==> src/rtl/axi_2_obi_pkg.sv <==
`default_nettype none
// ============================================================================
// Module      : axi_2_obi_pkg
// Description : Shared types and constants for the AXI4-slave to OBI-master
//               bridge: FSM state encoding, AXI burst/response encodings and
//               the packed AXI request/response channel structs.
// Revision    : 1.0 - initial release
// ============================================================================
package axi_2_obi_pkg;

    localparam int AXI_ADDR_W = 32;
    localparam int AXI_DATA_W = 32;
    localparam int AXI_STRB_W = AXI_DATA_W / 8;
    localparam int AXI_ID_W   = 4;

    localparam logic [1:0] BURST_FIXED = 2'b00;
    localparam logic [1:0] BURST_INCR  = 2'b01;
    localparam logic [1:0] BURST_WRAP  = 2'b10;

    localparam logic [1:0] RESP_OKAY   = 2'b00;

    typedef enum logic [2:0] {
        IDLE    = 3'd0,
        RD_REQ  = 3'd1,
        RD_WAIT = 3'd2,
        RD_RESP = 3'd3,
        WR_DATA = 3'd4,
        WR_REQ  = 3'd5,
        WR_WAIT = 3'd6,
        WR_RESP = 3'd7
    } axi_2_obi_state_e;

    typedef struct packed {
        logic [AXI_ID_W-1:0]   id;
        logic [AXI_ADDR_W-1:0] addr;
        logic [7:0]            len;
        logic [2:0]            size;
        logic [1:0]            burst;
    } axi_ax_chan_t;

    typedef struct packed {
        logic [AXI_DATA_W-1:0] data;
        logic [AXI_STRB_W-1:0] strb;
        logic                  last;
    } axi_w_chan_t;

    typedef struct packed {
        logic [AXI_ID_W-1:0] id;
        logic [1:0]          resp;
    } axi_b_chan_t;

    typedef struct packed {
        logic [AXI_ID_W-1:0]   id;
        logic [AXI_DATA_W-1:0] data;
        logic [1:0]            resp;
        logic                  last;
    } axi_r_chan_t;

    typedef struct packed {
        axi_ax_chan_t aw;
        logic         aw_valid;
        axi_w_chan_t  w;
        logic         w_valid;
        logic         b_ready;
        axi_ax_chan_t ar;
        logic         ar_valid;
        logic         r_ready;
    } axi_2_obi_req_t;

    typedef struct packed {
        logic        aw_ready;
        logic        ar_ready;
        logic        w_ready;
        logic        b_valid;
        axi_b_chan_t b;
        logic        r_valid;
        axi_r_chan_t r;
    } axi_2_obi_resp_t;

endpackage
`default_nettype wire

==> src/rtl/axi_2_obi_core_addr_gen.sv <==
`default_nettype none
// ============================================================================
// Module      : axi_burst_addr_gen
// Description : Combinational AXI next-beat address. FIXED holds the address,
//               INCR (and WRAP, handled as INCR) adds 1 << size. The sum wraps
//               naturally modulo 2^ADDR_W.
// Ports       : i_addr  current beat address
//               i_size  AXI size (log2 bytes per beat)
//               i_burst AXI burst type
//               o_next_addr address of the following beat
// Revision    : 1.0 - initial release
// ============================================================================
module axi_burst_addr_gen
    import axi_2_obi_pkg::*;
#(
    parameter int ADDR_W = 32
) (
    input  logic [ADDR_W-1:0] i_addr,
    input  logic [2:0]        i_size,
    input  logic [1:0]        i_burst,
    output logic [ADDR_W-1:0] o_next_addr
);

    logic [ADDR_W-1:0] w_step;

    assign w_step      = ADDR_W'(1) << i_size;
    assign o_next_addr = (i_burst == BURST_FIXED) ? i_addr : (i_addr + w_step);

endmodule
`default_nettype wire

==> src/rtl/axi_2_obi_core.sv <==
`default_nettype none
// ============================================================================
// Module      : axi_2_obi_core
// Description : AXI4 slave to OBI master bridge. One AXI transaction and one
//               OBI transfer in flight at a time; each AXI beat becomes one
//               OBI request. Responses are always OKAY.
// Ports       : clk_i/srst_i  clock, synchronous active-high reset
//               axi_req_i     AXI aw/w/ar channels plus b_ready/r_ready
//               axi_resp_o    AXI ready signals plus b/r channels
//               addr_o/we_o/wdata_o/be_o/req_o  OBI request
//               gnt_i/rvalid_i/rdata_i          OBI grant and response
// Revision    : 1.0 - initial release
// ============================================================================
module axi_2_obi_core
    import axi_2_obi_pkg::*;
#(
    parameter int  OBI_ADDRW  = 32,
    parameter int  OBI_DATAW  = 32,
    parameter int  OBI_STRBW  = OBI_DATAW / 8,
    parameter type axi_req_t  = axi_2_obi_req_t,
    parameter type axi_resp_t = axi_2_obi_resp_t
) (
    input  logic                 clk_i,
    input  logic                 srst_i,
    input  axi_req_t             axi_req_i,
    output axi_resp_t            axi_resp_o,
    output logic [OBI_ADDRW-1:0] addr_o,
    output logic                 we_o,
    output logic [OBI_DATAW-1:0] wdata_o,
    output logic [OBI_STRBW-1:0] be_o,
    output logic                 req_o,
    input  logic                 gnt_i,
    input  logic                 rvalid_i,
    input  logic [OBI_DATAW-1:0] rdata_i
);

    axi_2_obi_state_e       r_state;
    axi_2_obi_state_e       w_state_nxt;
    logic                   r_prio_wr;     // 1: write wins a simultaneous request
    logic [AXI_ID_W-1:0]    r_id;
    logic [OBI_ADDRW-1:0]   r_addr;
    logic [7:0]             r_len;
    logic [7:0]             r_beat;
    logic [2:0]             r_size;
    logic [1:0]             r_burst;
    logic [OBI_DATAW-1:0]   r_rdata;
    logic [OBI_DATAW-1:0]   r_wdata;
    logic [OBI_STRBW-1:0]   r_wstrb;

    logic [OBI_ADDRW-1:0]   w_next_addr;
    logic                   w_idle;
    logic                   w_ar_hs;
    logic                   w_aw_hs;
    logic                   w_last;
    logic                   w_advance;
    logic                   w_unused;

    // Burst length is governed by the beat counter, so w.last is never used.
    assign w_unused = axi_req_i.w.last;

    // Readiness is suppressed during reset so no handshake can be lost.
    assign w_idle  = (r_state == IDLE) && !srst_i;
    assign w_ar_hs = w_idle && axi_req_i.ar_valid && (!axi_req_i.aw_valid || !r_prio_wr);
    assign w_aw_hs = w_idle && axi_req_i.aw_valid && (!axi_req_i.ar_valid ||  r_prio_wr);
    assign w_last  = (r_beat == r_len);

    // Step to the next beat after a read beat is consumed or a write beat completes.
    assign w_advance = !w_last &&
                       (((r_state == RD_RESP) && axi_req_i.r_ready) ||
                        ((r_state == WR_WAIT) && rvalid_i));

    axi_burst_addr_gen #(
        .ADDR_W (OBI_ADDRW)
    ) u_addr_gen (
        .i_addr      (r_addr),
        .i_size      (r_size),
        .i_burst     (r_burst),
        .o_next_addr (w_next_addr)
    );

    always_ff @(posedge clk_i) begin
        if (srst_i) begin
            r_state   <= IDLE;
            r_prio_wr <= 1'b0;
            r_id      <= '0;
            r_addr    <= '0;
            r_len     <= '0;
            r_beat    <= '0;
            r_size    <= '0;
            r_burst   <= '0;
            r_rdata   <= '0;
            r_wdata   <= '0;
            r_wstrb   <= '0;
        end else begin
            r_state <= w_state_nxt;
            if (w_ar_hs) begin
                r_id      <= axi_req_i.ar.id;
                r_addr    <= axi_req_i.ar.addr;
                r_len     <= axi_req_i.ar.len;
                r_size    <= axi_req_i.ar.size;
                r_burst   <= axi_req_i.ar.burst;
                r_beat    <= '0;
                r_prio_wr <= ~r_prio_wr;
            end else if (w_aw_hs) begin
                r_id      <= axi_req_i.aw.id;
                r_addr    <= axi_req_i.aw.addr;
                r_len     <= axi_req_i.aw.len;
                r_size    <= axi_req_i.aw.size;
                r_burst   <= axi_req_i.aw.burst;
                r_beat    <= '0;
                r_prio_wr <= ~r_prio_wr;
            end
            if ((r_state == RD_WAIT) && rvalid_i) begin
                r_rdata <= rdata_i;
            end
            if ((r_state == WR_DATA) && axi_req_i.w_valid) begin
                r_wdata <= axi_req_i.w.data;
                r_wstrb <= axi_req_i.w.strb;
            end
            if (w_advance) begin
                r_addr <= w_next_addr;
                r_beat <= r_beat + 8'd1;
            end
        end
    end

    always_comb begin
        w_state_nxt         = r_state;
        axi_resp_o          = '0;
        axi_resp_o.r.id     = r_id;
        axi_resp_o.r.data   = r_rdata;
        axi_resp_o.r.resp   = RESP_OKAY;
        axi_resp_o.b.id     = r_id;
        axi_resp_o.b.resp   = RESP_OKAY;
        req_o               = 1'b0;
        we_o                = 1'b0;
        be_o                = '0;
        addr_o              = r_addr;
        wdata_o             = r_wdata;

        case (r_state)
            IDLE: begin
                axi_resp_o.ar_ready = w_ar_hs;
                axi_resp_o.aw_ready = w_aw_hs;
                if (w_ar_hs) begin
                    w_state_nxt = RD_REQ;
                end else if (w_aw_hs) begin
                    w_state_nxt = WR_DATA;
                end
            end
            RD_REQ: begin
                req_o = 1'b1;
                be_o  = '1;
                if (gnt_i) w_state_nxt = RD_WAIT;
            end
            RD_WAIT: begin
                if (rvalid_i) w_state_nxt = RD_RESP;
            end
            RD_RESP: begin
                axi_resp_o.r_valid = 1'b1;
                axi_resp_o.r.last  = w_last;
                if (axi_req_i.r_ready) w_state_nxt = w_last ? IDLE : RD_REQ;
            end
            WR_DATA: begin
                axi_resp_o.w_ready = 1'b1;
                if (axi_req_i.w_valid) w_state_nxt = WR_REQ;
            end
            WR_REQ: begin
                req_o = 1'b1;
                we_o  = 1'b1;
                be_o  = r_wstrb;
                if (gnt_i) w_state_nxt = WR_WAIT;
            end
            WR_WAIT: begin
                if (rvalid_i) w_state_nxt = w_last ? WR_RESP : WR_DATA;
            end
            WR_RESP: begin
                axi_resp_o.b_valid = 1'b1;
                if (axi_req_i.b_ready) w_state_nxt = IDLE;
            end
            default: w_state_nxt = IDLE;
        endcase
    end

endmodule
`default_nettype wire

==> config.mk <==
export PLATFORM = asap7
export DESIGN_NAME = axi_2_obi_core
export DESIGN_NICKNAME = d
export VERILOG_FILES = /design/src/rtl/axi_2_obi_pkg.sv /design/src/rtl/axi_2_obi_core_addr_gen.sv /design/src/rtl/axi_2_obi_core.sv
export SDC_FILE = /design/constraint.sdc
export NUM_CORES = 1
export LEC_CHECK = 0
export BUFFER_PORTS_ARGS = -buffer_cell BUFx3_ASAP7_75t_R
export CORE_MARGIN = 1.2
export CORE_UTILIZATION = 30
export CORNER = BC
export CTS_CLUSTER_SIZE = 25
export DETAILED_ROUTE_END_ITERATION = 7
export MAX_ROUTING_LAYER = M5
export PLACE_DENSITY = 0.59
export SETUP_SLACK_MARGIN = 50.0
export SKIP_CTS_REPAIR_TIMING = 1
export SLEW_MARGIN = 0
export SYNTH_ARGS = -nofsm -noshare
export SYNTH_HDL_FRONTEND = slang
export SYNTH_HIERARCHICAL = 1
export SYNTH_MINIMUM_KEEP_SIZE = 0
export SYNTH_SLANG_ARGS = --single-unit
==> constraint.sdc <==
# times in ps, capacitances in fF
create_clock -name clk_i -period 535 [get_ports clk_i]
set_clock_uncertainty 15 [all_clocks]
set_input_delay 26.75 -clock clk_i [delete_from_list [all_inputs] [get_ports clk_i]]
set_output_delay 26.75 -clock clk_i [all_outputs]
set_load 1 [all_outputs]
# Word-level counts from Yosys, hierarchy flattened
# Cells that the tools add are included.
[word_totals]
word_cells = 94
reg_bits = 129
output_inout_bits = 120
inputBits = 176
[op_classes]
add_sub_neg = 2
reduce_logical = 25
bitwise_logic = 1
n_eq_ne = 17
n_shift = 1
mux = 37
[ops]
columns = ["operator", "n"]
rows = [
  ["2-to-1 mux 32 bit", 4],
  ["2-to-1 mux 8 bit", 5],
  ["2-to-1 mux 3 bit", 11],
  ["adder 32 bit", 1],
  ["left shift 1 x 3 -> 32 bit (first input constant)", 1],
  ["case mux 3 bit (8 select lines)", 1],
  ["!= test 2 bit (second input constant)", 8],
  ["equality test 3 bit (second input constant)", 4],
  ["logical AND 1 bit", 10],
  ["2-to-1 mux 1 bit", 9],
  ["adder 8 x 1 -> 8 bit (second input constant)", 1],
  ["equality test 8 bit", 1],
  ["2-to-1 mux 2 bit", 4],
  ["2-to-1 mux 4 bit", 2],
  ["case mux 4 bit (2 select lines)", 1],
  ["AND reduction 8 bit", 1],
  ["equality test 3 x 2 -> 1 bit (second input constant)", 2],
  ["zero test 1 bit", 5],
  ["equality test 3 x 1 -> 1 bit (second input constant)", 1],
  ["zero test 3 bit", 1],
  ["logical OR 1 bit", 3],
  ["!= test 3 bit (second input constant)", 1],
  ["nonzero test 3 bit", 1],
  ["zero test 2 bit", 1],
  ["4 further kinds", 4],
]

# Longest topological paths before layout
[depth]
word_depth = 7
ltp_mapped = 14
depth_no_buf = 12

# Hierarchy
# Netlist, hierarchy kept.
[modules_own_cells]
columns = ["mod", "area_each_um2", "seq_area_each_um2", "instances", "cells_per_inst"]
rows = [
  ["axi_2_obi_core", 96.563, 37.616, 1, 809],
  ["axi_burst_addr_gen", 18.721, 0.000, 1, 174],
]

# Worst setup path after synthesis
# No wires, ideal clock.
[synth_timing]
path_kind = "reg-to-reg"
from = "reg r_size[2]"
to = "reg r_addr[20] (netlist: addr_o[20])"
slack_ps = 203.2
synth_period_minus_slack_ps = 331.8
stages_incl_launch_ff = 14
setup_ps = 15.3
n_path_buf = 2
t_arrival_ps = 301.5
t_required_ps = 504.7
cell_sequence = "DFFHQNx1 -> INVx1 -> BUFx2 -> OR4x1 -> FAx1 -> AO21x1 -> AO33x2 -> AO32x1 -> AOI21x1 -> BUFx3 -> OR3x1 -> XNOR2x2 -> AND3x1 -> AO221x1"
[synth_between]
elab_chain_cells = 4
[synth_rtl]
columns = ["item", "line_no", "text"]
rows = [
  ["start, declared", "axi_2_obi_core.sv:44", "logic [2:0] r_size;"],
  ["start signal, assigned", "axi_2_obi_core.sv:100", "r_size <= axi_req_i.ar.size;"],
  ["start signal, assigned", "axi_2_obi_core.sv:108", "r_size <= axi_req_i.aw.size;"],
  ["left shift 1 x 3 -> 32 bit", "axi_2_obi_core_addr_gen.sv:26", "assign w_step = ADDR_W'(1) << i_size;"],
  ["adder 32 bit", "axi_2_obi_core_addr_gen.sv:27", "assign o_next_addr = (i_burst == BURST_FIXED) ? i_addr : (i_addr + w_step);"],
  ["2-to-1 mux 32 bit", "axi_2_obi_core_addr_gen.sv:27", ""],
  ["net w_next_addr[20]", "axi_2_obi_core.sv:50", "logic [OBI_ADDRW-1:0] w_next_addr;"],
  ["2-to-1 mux 32 bit", "axi_2_obi_core.sv:120", "if (w_advance) begin"],
  ["end signal, assigned", "axi_2_obi_core.sv:98", "r_addr <= axi_req_i.ar.addr;"],
  ["end signal, assigned", "axi_2_obi_core.sv:106", "r_addr <= axi_req_i.aw.addr;"],
  ["end signal, assigned", "axi_2_obi_core.sv:121", "r_addr <= w_next_addr;"],
  ["end, declared", "axi_2_obi_core.sv:41", "logic [OBI_ADDRW-1:0] r_addr;"],
]
# The timed path passes the listed nets, and every way through them passes these cells. The select of a mux whose other input is x is not followed.
# A chain may end at the register's enable or synchronous reset.

# Worst setup path in the final report
[layout_timing]
from = "reg r_size[0]"
to = "reg r_addr[26] (netlist: addr_o[26])"
# Same word-level chain as after synthesis.

==> metrics.md <==
| Metric | Value |
|---|---|
| CTS Buf Count | 17 |
| Yosys warnings | 33 |
| Hold Path Origin | axi_req_i[109] |
| Final setup vio count | 0 |
| Worst slack at placement | 155.6 ps |
| Congestion Overflow GR | 0 |
| Worst slew pin tran | 282.3 ps |
| Crit Path Category | reg -> reg |
| Maximum VDD drop | 2.806 mV |
| Die H | 22.00 microns |
| Hold crit path type | in -> reg |
| Pwr dens | 11900 nW/um^2 |
| Fraction of layout cells with a size suffix above 1 | 52.23% |
| Gate Count Post-Synth | 983 |
| CTS root buf | BUFx4 |
| Die W | 22.00 microns |
| Hold slack final | -20.60 ps |
| DR iter-0 viols | 283 |
| Synth Register Bits | 129 |
| Slew Limit Fails | 0 |
| Critical Path Max Stage Delay | 46 ps |
| I/O pin cnt | 296 |
| Setup tns final | 0 ps |
| Vias per inst | 6.714 |
| Starting Density | 30.34% |
| Crit-path most repeated cell | INVx1 |
| Max-cap violations | 0 |
| Clk slew on worst S/H paths | 12 ps |
| Crit end category | flop |
| # diodes | 0 |
| Routability Congestion | 0.5765 |
| Avg Inst Size Synth | 0.1173 sq um |
| Slowest CP cell | INVx1 |
| Slew HR | 11.78% |
| Worst Setup SP | r_size[0]$_SDFFE_PP0P_ |
| CP required | 576 ps |
| H-tree levels | 4 |
| Num Clock Sinks | 129 |
| I/O Buffers | 290 |
| Area fraction of the dominant cell type after synthesis | 32.63% |
| First-pass GRT wire length | 4894 microns |
| Failing checks | hold timing |
| Synth async-reset ratio | 0% |
| Design Power | 1.961 mW |
| GRT Util Overall | 10.35% |
| Clock Path Buffers | 2 |
| Fin cells | 1643 |
| Critical Path AT | 437 ps |
| Site Rows | 72 |
| Final net count | 1663 |
| TritonRoute pass-1 iters | 4 |
| HPWL after DPL | 2303 microns |
| TritonCTS clock tree | done |
| Final Hold Vio Count | 32 |
| Routed WL | 3506 microns |
| Vias in the first global route | 9049 |
| Status | finished, violations left |
| Clock Latency Late Sink | 63 ps |
| Clock period minus worst slack | 395.5 ps |
| Die outline area | 484.1 sq um |
| Distinct cell type count after synthesis | 40 |
| Max Fanout on Critical Path | 18 |
| Core footprint | 380.0 sq um |
| R2R Path Start | r_size[0]$_SDFFE_PP0P_ |
| Min setup slack post-route | 139.5 ps |
| Final period utilization | 73.92% |
| Pin count of the biggest net entering global routing | 155 |
| Antenna Nets Post-Route | 0 |
| Top_reg_cell synth | DFFHQNx1 |
| Static Leakage | 110.8 nW |
| Synth Cell Area | 115.3 sq um |
| Core Util, Final | 43.34% |
| Top cell type by total area after synthesis | DFFHQNx1 |
| Fmax | 2.529 GHz |
| DRC viols | 0 |
| RSZ-0062 raised after global routing | no |
| CP Launch Type | flop |
| Vias | 11030 |
| Area Growth Syn to Fin | 42.87% |
| Placed Cells | 1335 |
| Wire length per cell | 2.134 microns |
| Area contributors post-synth | DFFHQNx1, AND3x1, OA211x2 |
| Critical Path, Cell by Cell | INVx1 -> INVx1 -> OR3x1 -> FAx1 -> AO21x1 -> AO33x2 -> AO32x1 -> AOI21x1 -> OR4x1 -> XNOR2x1 -> AND3x1 -> AO221x1 -> BUFx2 |
| Sequential share of the synthesized area | 32.63% |
==> metrics by stage <==
step | instance area (sq um) | hold WS (ps)
global placement | 138.7 | 33.31
CTS | 144.6 | -36.76
finish | 164.7 | -20.60
global route | 164.7 | -22.98
detailed placement | 138.7 | 33.47
floorplan | 115.4 | 22.83
==> sequential cells by signal, summed over array words and instances (netlist names) <==
register / flops
r_beat: 8
wdata_o: 32
addr_o: 32
r_size: 3
r_prio_wr: 1
r_state: 3
r_burst: 2
r_len: 8
r_wstrb: 4
r_rdata: 32
r_id: 4
==> path summary, 6_finish.rpt <==
check / depth (start not counted) / slack (ps) / endpoint
setup / recovery: 13 / 140 / addr_o[26]$_SDFFE_PP0P_
hold reg to reg: 2 / 37 / r_beat[6]$_SDFFE_PP0P_
setup reg to reg: 13 / 140 / addr_o[26]$_SDFFE_PP0P_
hold / removal: 3 / -21 / addr_o[5]$_SDFFE_PP0P_
==> cell type report <==
cell class	instances	area [sq um]
fill	1869	215.3
multi-input combinational	620	64.55
timing repair buffer	572	46.07
sequential	129	37.62
inverter	142	6.226
clock buffer	29	5.584
tap	144	4.199
clock inverter	3	0.2916
tie	4	0.1750
==> per-layer routing <==
layer	vias to the layer above	wire length (microns)	part of all wire (%)	global-route usage, %
M1	4390	-	-	-
M2	5817	1358	39	17.15
M3	688	1578	45	13.91
M4	136	451	13	5.670
M5	0	116	3.3	2.660
M6	0	0	0	-
M7	-	0	0	-
==> cells in the mapped netlist, types with 2 or more instances <==
cell and instances:
AND2x2 19, AND3x1 141, AND3x2 3, AND4x1 15
AND4x2 2, AND5x1 3, AO21x1 100, AO221x1 33
AO32x1 3, AOI21x1 5, BUFx2 81, BUFx3 8
BUFx6f 2, DFFHQNx1 129, INVx1 142, NAND2x1 72
NOR2x1 10, NOR3x1 2, OA211x2 85, OA21x2 22
OAI21x1 4, OR2x2 6, OR3x1 25, OR4x1 14
OR5x1 3, XNOR2x1 7, XNOR2x2 24, XOR2x1 3
XOR2x2 9
==> critical path, delay by kind of cell, from the launching register on <==
family          cells  cell delay [ps]
compound gates      5              118
xor+xnor            1               17
fa+ha+maj           1               28
buf+inv             3               83
flops               1               39
simple gates        3               80
==> cells by family (layout without fill, tap and decap cells) <==
kind of cell / count (synthesis) / after routing / share of synthesized area (%)
AND/OR/NAND/NOR: 318 / 318 / 25.19
AO/OA/AOI/OAI: 258 / 258 / 24.48
buffers and inverters: 233 / 746 / 11.37
flip-flops: 129 / 129 / 32.63
XOR/XNOR: 43 / 43 / 6.109
adder cells (fa/ha/maj): 1 / 1 / 0.1771
other: 1 / 4 / 0.03794
==> cell usage in the layout, fill, tap and decap left out, types with 2 or more instances in the layout <==
cell      count
AO221x1      33
AO21x1      100
AO32x1        3
BUFx2       278
NAND2x1      72
NOR3x1        2
BUFx12        5
NOR2x1       10
OR5x1         3
OA21x2       22
BUFx4f        4
XNOR2x2      24
XOR2x2        9
AND4x1       15
AND4x2        2
BUFx3       295
BUFx10       16
AND2x2       19
XNOR2x1       7
AOI21x1       5
AND3x2        3
OA211x2      85
OR2x2         6
XOR2x1        3
AND5x1        3
AND3x1      141
DFFHQNx1    129
OAI21x1       4
TIELOx1       4
OR3x1        24
OR4x1        13
INVx1       141
==> report_power, final <==
group	total [mW]	internal, mW	switching (mW)
logic	0.931	0.502	0.429
clock network	0.453	0.290	0.162
registers	0.577	0.525	0.0517
(Power assumes the default switching activity.)
